--- src/rtl/mat_mul_sequencer.sv ---
// -----------------------------------------------------------------------------
// mat_mul_sequencer
//
// Purpose: sequences one matrix-multiply job on a register-mapped multiplier
// slave. Operand pairs arrive on a valid/ready stream and are written to the
// slave (A -> 0x00, B -> 0x01). The multiplier (0x03) and adder (0x04) are then
// kicked. After adder_opdone, each result index is selected (0x06), read back
// from m_rdata and offered on a valid/ready result stream. Finally the slave
// is cleared (0x05 = 1, then 0x05 = 0) and done pulses for one cycle.
//
// Configuration macro: TIMEOUT_EN. When defined, a watchdog bounds the WAIT
// state to TIMEOUT_CYCLES cycles; expiry sets the sticky err flag, skips all
// reads and goes straight to the clear sequence. When undefined, WAIT has no
// bound and err is tied to 0.
//
// Ports:
//   clk, reset        rising-edge clock, synchronous active-high reset
//   start             job request, only looked at in IDLE
//   in_valid/in_ready operand stream, in_a/in_b carry one pair
//   out_valid/ready   result stream, out_data/out_idx carry one result
//   busy              high whenever the sequencer is not IDLE
//   done              one-cycle pulse on return to IDLE after a job
//   err               sticky watchdog flag, cleared by the next start
//   m_sel/m_wr/m_addr/m_wdata  register-write bus to the slave
//   m_rdata           slave read data
//   adder_opdone      adder completion from the slave
//   dbg_state         current FSM state, for observation only
//
// Handshake rule (both streams): a transfer happens on a rising edge where
// valid and ready are both high. The sender keeps its payload stable while
// valid is high and ready is low; ready never depends on the same-cycle
// value of the partner's valid.
// -----------------------------------------------------------------------------
module mat_mul_sequencer #(
  parameter int NUM_PAIRS      = 8,
  parameter int NUM_RESULTS    = 8,
  parameter int TIMEOUT_CYCLES = 1024
) (
  input  logic        clk,
  input  logic        reset,
  input  logic        start,
  input  logic        in_valid,
  output logic        in_ready,
  input  logic [31:0] in_a,
  input  logic [31:0] in_b,
  output logic        out_valid,
  input  logic        out_ready,
  output logic [31:0] out_data,
  output logic [2:0]  out_idx,
  output logic        busy,
  output logic        done,
  output logic        err,
  output logic        m_sel,
  output logic        m_wr,
  output logic [7:0]  m_addr,
  output logic [31:0] m_wdata,
  input  logic [31:0] m_rdata,
  input  logic        adder_opdone,
  output logic [3:0]  dbg_state
);

  typedef enum logic [3:0] {
    S_IDLE   = 4'd0,
    S_LOAD_A = 4'd1,
    S_LOAD_B = 4'd2,
    S_MSTART = 4'd3,
    S_ASTART = 4'd4,
    S_WAIT   = 4'd5,
    S_RADDR  = 4'd6,
    S_RWAIT  = 4'd7,
    S_RCAP   = 4'd8,
    S_CLR1   = 4'd9,
    S_CLR0   = 4'd10
  } state_t;

  localparam logic [3:0] LAST_PAIR   = 4'(NUM_PAIRS - 1);
  localparam logic [3:0] LAST_RESULT = 4'(NUM_RESULTS - 1);

  state_t      state;
  logic [3:0]  pair_cnt;
  logic [3:0]  idx;
  logic [31:0] b_q;

`ifdef TIMEOUT_EN
  localparam int WCW = $clog2(TIMEOUT_CYCLES + 1);
  localparam logic [WCW-1:0] WAIT_LAST = WCW'(TIMEOUT_CYCLES - 1);
  logic [WCW-1:0] wait_cnt;
  logic           err_q;
  assign err = err_q;
`else
  assign err = 1'b0;
`endif

  assign dbg_state = state;

  always_ff @(posedge clk) begin
    if (reset) begin
      state     <= S_IDLE;
      pair_cnt  <= '0;
      idx       <= '0;
      b_q       <= '0;
      in_ready  <= 1'b0;
      out_valid <= 1'b0;
      out_data  <= '0;
      out_idx   <= '0;
      busy      <= 1'b0;
      done      <= 1'b0;
`ifdef TIMEOUT_EN
      wait_cnt  <= '0;
      err_q     <= 1'b0;
`endif
    end else begin
      done <= 1'b0;
      case (state)
        S_IDLE: begin
          if (start) begin
            state    <= S_LOAD_A;
            pair_cnt <= '0;
            idx      <= '0;
            in_ready <= 1'b1;
            busy     <= 1'b1;
`ifdef TIMEOUT_EN
            err_q    <= 1'b0;
`endif
          end
        end
        S_LOAD_A: begin
          // The A write goes out combinationally this cycle; B is held for
          // the following LOAD_B write.
          if (in_valid) begin
            b_q      <= in_b;
            in_ready <= 1'b0;
            state    <= S_LOAD_B;
          end
        end
        S_LOAD_B: begin
          pair_cnt <= pair_cnt + 4'd1;
          if (pair_cnt == LAST_PAIR) begin
            state <= S_MSTART;
          end else begin
            state    <= S_LOAD_A;
            in_ready <= 1'b1;
          end
        end
        S_MSTART: state <= S_ASTART;
        S_ASTART: begin
          state <= S_WAIT;
`ifdef TIMEOUT_EN
          wait_cnt <= '0;
`endif
        end
        S_WAIT: begin
          // adder_opdone wins over a watchdog expiry in the same cycle.
          if (adder_opdone) begin
            state <= S_RADDR;
          end
`ifdef TIMEOUT_EN
          else if (wait_cnt == WAIT_LAST) begin
            err_q <= 1'b1;
            state <= S_CLR1;
          end else begin
            wait_cnt <= wait_cnt + 1'b1;
          end
`endif
        end
        S_RADDR: state <= S_RWAIT;
        S_RWAIT: begin
          // Slave read data is valid one cycle after the index write.
          out_data  <= m_rdata;
          out_idx   <= idx[2:0];
          out_valid <= 1'b1;
          state     <= S_RCAP;
        end
        S_RCAP: begin
          if (out_ready) begin
            out_valid <= 1'b0;
            idx       <= idx + 4'd1;
            state     <= (idx == LAST_RESULT) ? S_CLR1 : S_RADDR;
          end
        end
        S_CLR1: state <= S_CLR0;
        S_CLR0: begin
          state <= S_IDLE;
          busy  <= 1'b0;
          done  <= 1'b1;
        end
        default: state <= S_IDLE;
      endcase
    end
  end

  // Slave write bus. Decoded from the registered state; only the LOAD_A
  // write also depends on the live in_valid/in_a so the A operand is written
  // in its handshake cycle. Address and data stay at zero when not selected.
  always_comb begin
    m_sel   = 1'b0;
    m_wr    = 1'b0;
    m_addr  = 8'h00;
    m_wdata = 32'h0;
    case (state)
      S_LOAD_A: begin
        if (in_valid) begin
          m_sel   = 1'b1;
          m_wr    = 1'b1;
          m_addr  = 8'h00;
          m_wdata = in_a;
        end
      end
      S_LOAD_B: begin
        m_sel   = 1'b1;
        m_wr    = 1'b1;
        m_addr  = 8'h01;
        m_wdata = b_q;
      end
      S_MSTART: begin
        m_sel   = 1'b1;
        m_wr    = 1'b1;
        m_addr  = 8'h03;
        m_wdata = 32'h1;
      end
      S_ASTART: begin
        m_sel   = 1'b1;
        m_wr    = 1'b1;
        m_addr  = 8'h04;
        m_wdata = 32'h1;
      end
      S_RADDR: begin
        m_sel   = 1'b1;
        m_wr    = 1'b1;
        m_addr  = 8'h06;
        m_wdata = {28'h0, idx};
      end
      S_CLR1: begin
        m_sel   = 1'b1;
        m_wr    = 1'b1;
        m_addr  = 8'h05;
        m_wdata = 32'h1;
      end
      S_CLR0: begin
        m_sel   = 1'b1;
        m_wr    = 1'b1;
        m_addr  = 8'h05;
        m_wdata = 32'h0;
      end
      default: ;
    endcase
  end

endmodule

--- config.mk ---
export PLATFORM = ihp-sg13g2
export DESIGN_NAME = mat_mul_sequencer
export DESIGN_NICKNAME = d
export VERILOG_FILES = /design/src/rtl/mat_mul_sequencer.sv
export SDC_FILE = /design/constraint.sdc
export NUM_CORES = 1
export LEC_CHECK = 0
export BUFFER_PORTS_ARGS = -buffer_cell sg13g2_buf_4
export CORE_ASPECT_RATIO = 1.25
export CORE_MARGIN = 25
export CORE_UTILIZATION = 35
export CTS_CLUSTER_DIAMETER = 40
export CTS_CLUSTER_SIZE = 8
export DETAILED_ROUTE_END_ITERATION = 8
export PLACE_DENSITY = 0.56
export SYNTH_ARGS = -nofsm -noshare
export SYNTH_HDL_FRONTEND = slang
export SYNTH_SLANG_ARGS = --single-unit
--- constraint.sdc ---
create_clock -name clk -period 1.2 [get_ports clk]
set_input_delay 0.06 -clock clk [delete_from_list [all_inputs] [get_ports clk]]
set_output_delay 0.06 -clock clk [all_outputs]
set_load 0.02 [all_outputs]
# ---- Word level (Yosys, flattened, before mapping)
# Cells that the tools add are included.
dict set report totals {
  reg_bits 83
}
dict set report op_classes {
  add_sub_neg 2
  n_reduce_logical 16
  muxes 24
  n_eq_ne 17
}
# op n
set op_table {}
lappend op_table {{one-hot mux 32 bit (4 select lines)} 1}
lappend op_table {{one-hot mux 4 bit (10 select lines)} 1}
lappend op_table {{2-to-1 mux 32 bit} 1}
lappend op_table {{2-to-1 mux 4 bit} 7}
lappend op_table {{equality test 4 x 3 -> 1 bit, second input constant} 6}
lappend op_table {{one-hot mux 4 bit (2 select lines)} 2}
lappend op_table {{one-hot mux 3 bit (5 select lines)} 1}
lappend op_table {{equality test 4 bit, second input constant} 3}
lappend op_table {{inequality test 2 bit, second input constant} 5}
lappend op_table {{adder 4 x 1 -> 4 bit, second input constant} 2}
lappend op_table {{equality test 4 x 2 -> 1 bit, second input constant} 2}
lappend op_table {{AND reduction 2 bit} 4}
lappend op_table {{AND reduction 4 bit} 2}
lappend op_table {{nonzero test 2 bit} 4}
lappend op_table {{2-to-1 mux 1 bit} 6}
lappend op_table {{one-hot mux 1 bit (2 select lines)} 3}
lappend op_table {{OR reduction 6 bit} 1}
lappend op_table {{equality test 4 x 1 -> 1 bit, second input constant} 1}
lappend op_table {{zero test 4 bit} 1}
lappend op_table {{one-hot mux 1 bit (3 select lines)} 1}
lappend op_table {{AND reduction 3 bit} 1}
lappend op_table {{nonzero test 3 bit} 1}
lappend op_table {{OR reduction 3 bit} 1}
lappend op_table {{2-to-1 mux 2 bit} 1}
lappend op_table {{OR reduction 2 bit} 1}

# ---- Depth between registers and ports, before layout
# Gate-level depths: netlist (run 1).
dict set report depth {
  word_depth 4
  mapped_depth 7
  mapped_depth_nobuf 5
}

# ---- Worst setup path after synthesis (run 1)
# No wires, ideal clock.
dict set report synth_path {
  path_kind {reg2out}
  from {reg state[1] (netlist: dbg_state[1])}
  to {out m_wr}
  slack_ps -27
  arrival_time_ps 1167
  t_required_ps 1140
  n_path_buf 3
  path_stages_with_launch 7
  path_cell_list {dfrbpq_1 > buf_2 > buf_2 > nor3_1 > or2_1 > a221oi_1 > buf_1}
}
dict set report synth_via {
  elab_chain_len 3
  word_cells_on_any_way 9
}
# item line_no
set synth_rtl {}
lappend synth_rtl {{start, declared} 79} ;# state_t state;
lappend synth_rtl {{start signal, assigned} 178} ;# state <= (idx == LAST_RESULT) ? S_CLR1 : S_RADDR;
lappend synth_rtl {{equality test 4 bit (tied with other cells)} n/a}
lappend synth_rtl {{OR reduction 6 bit (no source line)} n/a}
lappend synth_rtl {{one-hot mux 1 bit (2 select lines) *} n/a}
lappend synth_rtl {{end, declared} 54} ;# output logic m_wr,
# Mark *: on every way between the ends. The rest lies on a longest branch, timed or not.

# ---- Final worst setup path (run 1)
dict set report layout_path {
  from {reg state[0] (netlist: dbg_state[0])}
  to {out m_wdata[17]}
}
dict set report layout_via {
  elab_chain_len 3
  word_cells_on_any_way 8
}
# item line_no
set layout_rtl {}
lappend layout_rtl {{equality test 4 bit (tied with other cells)} 200} ;# case (state)
lappend layout_rtl {{OR reduction 3 bit (no source line)} n/a}
lappend layout_rtl {{one-hot mux 32 bit (4 select lines) *} 200}
lappend layout_rtl {{end, declared} 56} ;# output logic [31:0] m_wdata,
# Marks and branches as above.

==> results.ini, run 1 <==
[floorplan]
fp.dieW_um=185
boundaryPins=188
fp.coreArea_sq_um=22400
start_util_pct=35.8
rows=44
die_h_um=219
die_area_sq_um=40600
taps=0

[timing]
period_minus_slack_ns=1.29
post-route-period-util_pct=107
tightest_slew_ns=0.210
fin_skew_ns=0.00828
setup_ws_ns=-0.0863
max_slew_margin_pct=91.6
tns_ns=-1.42
holdWs_ns=0.0750
setup_viol=30
max_clock_freq_ghz=0.777
fanout_violations=1
rsz0062_at_grt=yes
final-hold-violation-count=0
finalMaxSlewViolations=0

[synth]
ys_warn_count=1
synthCells=523
syn_area_sq_um=8010
synth_ff_type=dfrbpq_1
syn_avg_cell_area_sq_um=15.3
synth_cell_types=29
ys_seq_area_share_pct=50.8
synth_seq_cells=83

[pwr]
cellLeakagePower_uw=0.663
p_int_uw=8200
power_frac_seq_pct=39.0
power_uw=11000
p_sw_uw=2760
power_frac_comb_pct=34.1
power_density_nw_per_um2=781
clkPwrFrac_pct=26.9
power_switching_share_pct=25.2
peakVddDrop_v=0.0252

[placement]
post-place-ws_ns=0.000636
portBuffers=181
place_congestion=0.587
dp_hpwl_um=17900

[routing]
dr_wl_metal3_um=10100
antenna_left=0
drc=0
via_count=4715
viasPerCell=5.04
drt-total-wl_um=22900
wl_metal2_um=12300
wl_metal4_um=469
routedWlPerCell_um=24.5
drtIter0Drc=250
dr.pass1.iters=4

[global_route]
track_usage_pct=7.67
grt_pass1_vias=5039
grt_pass1_wl_um=35000
antenna_found_initial=0
grt_max_degree=17
globalRouteOverflowTotal=0

[job]
cap_violations=0

[cts]
max-clock-path-buffers=2
cts.sinks=83
htree_num_levels=4
cts_tree=built
clockRootBuffer=buf_8
clock_latency_ns=0.30
clkTransAtPathRegs_ns=0.03
cts_made_buffers=17

[critical_path]
crit_type=flop to output port
r2r_slack_ns=0.04
cp-end-kind=output port
arrival_ns=1.23
r2r_start=dbg_state[0]
critPathRequiredTime_ns=1.14
max_stage_delay_ns=0.20
path_max_fanout=8
ff2ff_path_depth=7
crit_path_top_delay_cell=dfrbpq_2
r2r-end=dbg_state[3]
critPathLaunchType=flop
path_cells=nor2b_2 -> and3_1 -> buf_8 -> buf_16 -> buf_16 -> a22oi_1 -> inv_1 -> buf_8

[layout]
diodes=0
drive_above_1_share_pct=28.6
final_common_cell=buf_4
nFillCells=1128
fin_nets=1026
area_growth_pct=75.3
mostFrequentLayoutCells=168 x buf_4, 141 x nand2_1, 83 x tiehi, 81 x a21oi_1, 79 x dfrbpq_1

[hold_path]
holdPathEnd=dbg_state[2]
hp-class=input port to flop
hp-start=out_ready
holdPathStages=4

[run_status]
violations=max-fanout violations, negative setup slack
status=complete, but fails checks

## registers in the layout (all words and copies together) (netlist names)
signal,cells
done,1
out_valid,1
busy,1
idx,4
dbg_state,4
out_idx,3
pair_cnt,4
in_ready,1
b_q,32
out_data,32
## cell families (layout without fill, tap and decap cells)
logic type / Yosys count / count (layout) / share of synthesized area [%]
AND/OR/NAND/NOR: 206 / 206 / 20.4
AO/OA/AOI/OAI: 139 / 139 / 16.8
buffers and inverters: 88 / 413 / 10.8
flip-flops: 83 / 83 / 50.8
XOR/XNOR: 3 / 3 / 0.544
other: 2 / 89 / 0.181
multiplexers: 2 / 2 / 0.453
## Yosys cell counts, types with 4 or more instances
library cell	instances	area, sq um
a21oi_1	81	735
a22oi_1	38	412
and2_1	4	36.3
and3_1	4	50.8
buf_1	20	145
buf_2	11	99.8
buf_4	6	87.1
buf_8	12	283
dfrbpq_1	83	4070
inv_1	38	207
nand2_1	141	1020
nand2b_1	4	36.3
nand3_1	6	54.4
nor2_1	15	109
nor2b_1	7	63.5
nor3_1	11	99.8
nor4_1	4	43.5
o21ai_1	16	145
## power by group through the flow
stage | clock (uW) | sequential (uW) | combinational, uW
after CTS | 3020 | 4270 | 3520
after global routing | 3120 | 4290 | 4020
after detailed placement | 0 | 4310 | 2720
final | 2950 | 4270 | 3740
after global placement | 0 | 4300 | 2720
after floorplan | 0 | 4300 | 1710
## cell type report
cell class	count	area [sq um]	area share, %
Tie cell	89	646	4.60
Clock buffer	17	749	5.34
Sequential cell	83	4070	29.0
Inverter	38	212	1.51
Multi-Input combinational cell	350	3110	22.1
Clock inverter	13	70.8	0.504
Timing Repair Buffer	345	5170	36.9
## repair_timing
| action | in CTS | in global routing |
|---|---|---|
| gates resized for setup | 62 | 25 |
| setup buffers | 26 | 5 |
| endpoints found under the hold margin | 65 | 0 |
| endpoints found under the setup margin | 38 | 79 |
| pin swaps | 30 | 16 |
| hold buffers | 66 | 0 |
| cloned | 0 | 0 |
## how the worst max path moves through the flow
| stage | slack, ns | cells after the start | end | from |
|---|---|---|---|---|
| after floorplan | 0.01 | 6 | m_wr | dbg_state[1] |
| after global placement | -0.001 | 7 | dbg_state[2] | dbg_state[1] |
| after detailed placement | 0.0006 | 7 | dbg_state[2] | dbg_state[1] |
| after CTS | -0.08 | 8 | m_wdata[7] | dbg_state[0] |
| after global routing | -0.17 | 8 | m_wdata[21] | dbg_state[0] |
| final | -0.09 | 8 | m_wdata[17] | dbg_state[0] |
## worst max-delay path, delay by kind of cell, from the launching register on
family	cells	cell delay, ns
flops	1	0.20
simple gates	2	0.26
compound gates	1	0.07
buf+inv	5	0.42
## routing by layer
metal / share of wire [%] / track usage (%) / up-vias
Metal3: 44 / 12.0 / 82
Metal1: - / - / 2531
Metal5: 0.10 / 0 / -
Metal4: 2.0 / 0.0549 / 4
Metal2: 54 / 19.3 / 2098
## through the flow
step                      std cells  area (sq um)  util [%]
after CTS                       935         13900      62.1
final                           935         14000      62.8
after floorplan                 610          8660         -
after detailed placement        813         11300      50.6
after global routing            935         14000      62.8
after global placement          813         11300      50.6
Power figures use the tool's default switching activity.
==> run 2: changes to the inputs <==
==> constraint.sdc (replaced) <==
create_clock -name clk -period 1.4 [get_ports clk]
set_input_delay 0.07 -clock clk [delete_from_list [all_inputs] [get_ports clk]]
set_output_delay 0.07 -clock clk [all_outputs]
set_load 0.02 [all_outputs]
==> run 2 against run 1 <==
Compared with the run above:
- the flow finishes with violations (max-fanout violations)
- setup slack gained 0.17 ns
- routed wire length shrank 3.0%
- final cell count shrank 0.53%
- largest power group unchanged
- clock power shrank 14%
- utilization shrank 2.3 points
- first-iteration DRC count shrank 20%
- flip-flop and latch count is the same
- non-clock buffer count shrank 5
- combinational power shrank 28%
- clock-buffer cell count is the same
- clock skew shrank 0.0047 ns
==> results.ini, run 2 (same netlist as run 1, synthesis figures left out) <==
[run_status]
status=complete, but fails checks
violations=max-fanout violations

[cts]
clockRootBuffer=buf_8
cts.sinks=83  ; unchanged
cts_tree=built
clkTransAtPathRegs_ns=0.03  ; about the same
clock_latency_ns=0.29  ; about the same
htree_num_levels=4  ; unchanged
cts_made_buffers=17  ; unchanged
max-clock-path-buffers=2  ; unchanged

[layout]
area_growth_pct=68.8
top_regs=b_q (32), out_data (32)
final_util_pct=60.5  ; -2.3 points
mostFrequentLayoutCells=184 x buf_4, 141 x nand2_1, 83 x tiehi, 81 x a21oi_1, 79 x dfrbpq_1
final_common_cell=buf_4
seq_area_sq_um=4070  ; unchanged
multiInputGateArea_sq_um=3070  ; -1.2%
nFillCells=1142  ; +1.2%
fin_nets=1021  ; -0.49%
diodes=0  ; unchanged
drive_above_1_share_pct=26.0  ; -2.5 points

[global_route]
globalRouteOverflowTotal=0  ; unchanged
metal4_usage_pct=0  ; -0.055 points
use_metal3_pct=11.9  ; -0.16 points
grt_max_degree=17  ; unchanged
grt_use_metal2_pct=18.0  ; -1.3 points
track_usage_pct=7.32  ; -0.35 points
antenna_found_initial=0  ; unchanged
grt-busiest-layer=Metal2
grt_pass1_vias=4896  ; -2.8%
grt_pass1_wl_um=33300  ; -4.7%

[timing]
setup_ws_ns=0.0816  ; +0.168 ns
period_minus_slack_ns=1.32
setup_viol=0  ; -100%
fin_skew_ns=0.00360  ; -0.00469 ns
tightest_slew_ns=0.222  ; +0.0128 ns
max_slew_margin_pct=91.1  ; -0.51 points
post-route-period-util_pct=94.2
final-hold-violation-count=0  ; unchanged
fanout_violations=1  ; unchanged
finalMaxSlewViolations=0  ; unchanged
max_clock_freq_ghz=0.759
tns_ns=0  ; +1.42 ns

[hold_path]
hp-class=input port to flop

[routing]
drc=0  ; unchanged
drtIter0Drc=199  ; -20%
dr.pass1.iters=4  ; unchanged
antenna_left=0  ; unchanged
routedWlPerCell_um=23.9  ; -2.5%
drt-total-wl_um=22200  ; -3.0%
via_count=4623  ; -2.0%
viasPerCell=4.97  ; -1.4%

[critical_path]
cp-end-kind=output port
path_max_fanout=7  ; -1
critPathLaunchType=flop
arrival_ns=1.25  ; +0.02 ns
critPathRequiredTime_ns=1.33  ; +0.19 ns
crit_type=flop to output port

[floorplan]
rows=44  ; unchanged
die_h_um=219  ; unchanged
fp.dieW_um=185  ; unchanged
fp.coreArea_sq_um=22400  ; unchanged
taps=0  ; unchanged
die_area_sq_um=40600  ; unchanged
start_util_pct=35.8  ; unchanged
boundaryPins=188  ; unchanged

[placement]
dp_hpwl_um=17700  ; -0.67%
portBuffers=181  ; unchanged
place_congestion=0.583  ; -0.80%
post-place-ws_ns=0.189  ; +0.188 ns

[pwr]
peakVddDrop_v=0.0196  ; -22%
cellLeakagePower_uw=0.678  ; +2.3%
power_density_nw_per_um2=660  ; -16%

[job]
cap_violations=0  ; unchanged

-- run 2: changes by cell type in the layout (fill, tap and decap cells not counted), sizes merged --
cell / before / now
buf: 296 / 291
-- run 2: layer usage --
layer   up-vias  routed length, um
Metal1     2510                  -
Metal5        -                 17
Metal2     2044              11800
Metal3       67              10000
Metal4        2                419
-- run 2: cell type report --
cell class | count | area share (%)
timing repair buffer | 340 | 34.8
sequential | 83 | 30.1
multi-input combinational | 350 | 22.7
clock buffer | 17 | 5.54
tie | 89 | 4.78
inverter | 38 | 1.54
clock inverter | 13 | 0.524
-- run 2: through the flow --
stage	instances	hold slack (ns)	instance area [sq um]	power, uW
after detailed placement	811	0.218	11200	5930
after floorplan	610	0.176	8640	5130
final	930	0.0881	13500	8920
after global routing	930	0.0991	13500	9330
after global placement	811	0.221	11200	5910
after CTS	909	0.0651	13200	8670
-- run 2: final timing paths --
kind / end / from / slack, ns / depth (start not counted)
setup reg to reg: dbg_state[0] / dbg_state[3] / 0.17 / 7
hold reg to reg: out_idx[2] / out_idx[2] / 0.30 / 2
hold / removal: dbg_state[2] / out_ready / 0.09 / 4
setup / recovery: m_wdata[30] / dbg_state[0] / 0.08 / 7
-- run 2: where the power goes --
group	internal [uW]	switching (uW)	total, uW
registers	3550	122	3670
logic	1390	1320	2710
clock network	1740	798	2540
-- run 2: worst max-delay path, cell delays in order (launching register included) --
cell	delay, ns
dfrbpq_2	0.20
nor2b_2	0.13
and3_2	0.20
buf_8	0.11
buf_2	0.09
a22oi_1	0.07
inv_1	0.05
buf_4	0.10
-- run 2: what timing repair did --
| item | CTS | global route |
|---|---|---|
| gates resized for setup | 15 | 32 |
| setup buffers | 2 | 21 |
| endpoints found under the setup margin | 32 | 34 |
| hold endpoints to repair | 66 | 0 |
| hold buffers | 66 | 0 |
| pin swaps | 1 | 9 |
==> run 3: changes to the inputs <==
--- a/config.mk
+++ b/config.mk
@@ -9,6 +9,7 @@
 export CORE_ASPECT_RATIO = 1.25
 export CORE_MARGIN = 25
 export CORE_UTILIZATION = 35
+export CTS_BUF_LIST = sg13g2_buf_16
 export CTS_CLUSTER_DIAMETER = 40
 export CTS_CLUSTER_SIZE = 8
 export DETAILED_ROUTE_END_ITERATION = 8
==> run 3 against run 2 <==
Compared with the run above:
- the run still ends with max-fanout violations unresolved
- cell area shrank 9.4%
- setup slack gained 0.014 ns
- worst hold slack lost 0.062 ns
- die area is the same
- sequential power is essentially flat
- largest cell class is now flip-flops and latches
- critical path depth is the same
- clock skew grew 0.0028 ns
==> results.ini, run 3 (same netlist as run 1, synthesis figures left out) <==
[run_status]
status=complete, but fails checks
violations=max-fanout violations

[global_route]
grt_pass1_vias=4605  ; -5.9%
grt_max_degree=17  ; unchanged
globalRouteOverflowTotal=0  ; unchanged
track_usage_pct=6.99  ; -0.33 points
antenna_found_initial=0  ; unchanged
grt_pass1_wl_um=31600  ; -5.3%

[critical_path]
crit_type=flop to output port
path_max_fanout=6  ; -1
r2r_start=dbg_state[0]
worstSetupStartpoint=dbg_state[0]
r2r_slack_ns=0.16  ; about the same
arrival_ns=1.23  ; -0.02 ns
cp-end-kind=output port
critPathLaunchType=flop
critPathRequiredTime_ns=1.33  ; about the same

[timing]
max_slew_margin_pct=90.9  ; -0.20 points
fin_skew_ns=0.00643  ; +0.00284 ns
rsz0062_at_grt=no
finalMaxSlewViolations=0  ; unchanged
tns_ns=0  ; unchanged
post-route-period-util_pct=93.2  ; -1.0 points
tightest_slew_ns=0.227  ; +0.00511 ns
period_minus_slack_ns=1.30  ; -0.0142 ns
final-hold-violation-count=0  ; unchanged
max_clock_freq_ghz=0.767  ; +1.1%
setup_viol=0  ; unchanged
fanout_violations=1  ; unchanged

[placement]
place_inst=811  ; unchanged
portBuffers=181  ; unchanged
place_congestion=0.583  ; unchanged
postPlaceCellArea_sq_um=11200  ; unchanged
dp_hpwl_um=17700  ; unchanged

[routing]
drtIter0Drc=194  ; -2.5%
wl_metal2_um=11000  ; -6.6%
dr_wl_metal3_um=9730  ; -2.8%
antenna_left=0  ; unchanged
via_count=4260  ; -7.9%
drt-total-wl_um=21000  ; -5.8%
wl_metal4_um=213  ; -49%
drc=0  ; unchanged
dr.pass1.iters=4  ; unchanged
routedWlPerCell_um=24.7  ; +3.2%
viasPerCell=5.02  ; +0.94%

[layout]
seq_area_sq_um=4070  ; about the same
final_common_cell=buf_4
drive_above_1_share_pct=27.7  ; +1.7 points
area_growth_pct=52.9
final_cell_count_no_fill=849  ; -8.7%
top_regs=b_q (32), out_data (32)
diodes=0  ; unchanged
nFillCells=1241  ; +8.7%
fin_nets=940  ; -7.9%
mostFrequentLayoutCells=189 x buf_4, 141 x nand2_1, 83 x tiehi, 81 x a21oi_1, 81 x dfrbpq_1
multiInputGateArea_sq_um=3070  ; unchanged
stdcell_area_sq_um=12200  ; -9.4%

[floorplan]
fp.coreArea_sq_um=22400  ; unchanged
die_area_sq_um=40600  ; unchanged
fp.dieW_um=185  ; unchanged
taps=0  ; unchanged
die_h_um=219  ; unchanged
start_util_pct=35.8  ; unchanged
rows=44  ; unchanged
boundaryPins=188  ; unchanged

[cts]
clockRootBuffer=buf_16
max-clock-path-buffers=2  ; unchanged
htree_num_levels=4  ; unchanged
cts_made_buffers=17  ; unchanged
clkTransAtPathRegs_ns=0.02  ; about the same
cts.sinks=83  ; unchanged
cts_tree=built
clock_latency_ns=0.21  ; -0.08 ns

[hold_path]
hp-start=in_b[16]
hp-class=input port to flop

[pwr]
peakVddDrop_v=0.0222  ; +14%
cellLeakagePower_uw=0.724  ; +6.8%
power_density_nw_per_um2=698  ; +5.9%
power_uw=8550  ; -4.1%

[job]
cap_violations=0  ; unchanged

[run 3: cell types whose count changed in the layout (fill, tap and decap cells not counted), sizes merged]
cell / change
dlygate4sd3: -59
buf: -22
[run 3: worst paths after layout]
path,end,cells past startpoint
setup / recovery,m_wdata[12],7
hold / removal,b_q[16],3
setup reg to reg,out_data[11],7
hold reg to reg,out_idx[2],2
[run 3: layout make-up]
| cell class | instances | area share [%] |
|---|---|---|
| Tie cell | 89 | 5.28 |
| Sequential cell | 83 | 33.2 |
| Clock buffer | 17 | 6.30 |
| Clock inverter | 13 | 0.578 |
| Multi-Input combinational cell | 350 | 25.1 |
| Timing Repair Buffer | 259 | 27.8 |
| Inverter | 38 | 1.69 |
[run 3: through the flow]
| stage | util [%] | hold WS (ns) | setup WS (ns) |
|---|---|---|---|
| 2_1_floorplan | - | 0.176 | 0.163 |
| 3_3_place_gp | 50.2 | 0.221 | 0.190 |
| 3_5_place_dp | 50.2 | 0.218 | 0.189 |
| 4_1_cts | 54.5 | 0.000365 | 0.0163 |
| 5_1_grt | 54.8 | 0.00871 | 0.0000701 |
| 6_report | 54.8 | 0.0261 | 0.0958 |
[run 3: power breakdown]
group          internal, uW  switching (uW)  total, uW
sequential             3540             118       3660
clock                  1780             792       2570
combinational          1090            1230       2320
total                  6410            2140       8550
[run 3: critical path, cell delays in order (launching register included)]
cell and delay, ns:
dfrbpq_1 0.20, nor2b_2 0.14, and3_2 0.19, buf_4 0.13, buf_2 0.12, a22oi_1 0.09
inv_1 0.05, buf_4 0.10
[run 3: what timing repair did]
item	in CTS	in global routing
gates resized for setup	8	11
gates cloned	0	0
setup buffers	0	1
pin swaps	0	2
hold buffers	7	0
endpoints found under the hold margin	7	0
setup endpoints to repair	14	31
[run 3: layer usage]
metal	GRT usage, %	part of all wire [%]	vias up
Metal2	16.9	53	1875
Metal1	-	-	2349
Metal3	11.6	46	36
Metal4	0	1.0	0
Metal5	0	0	-
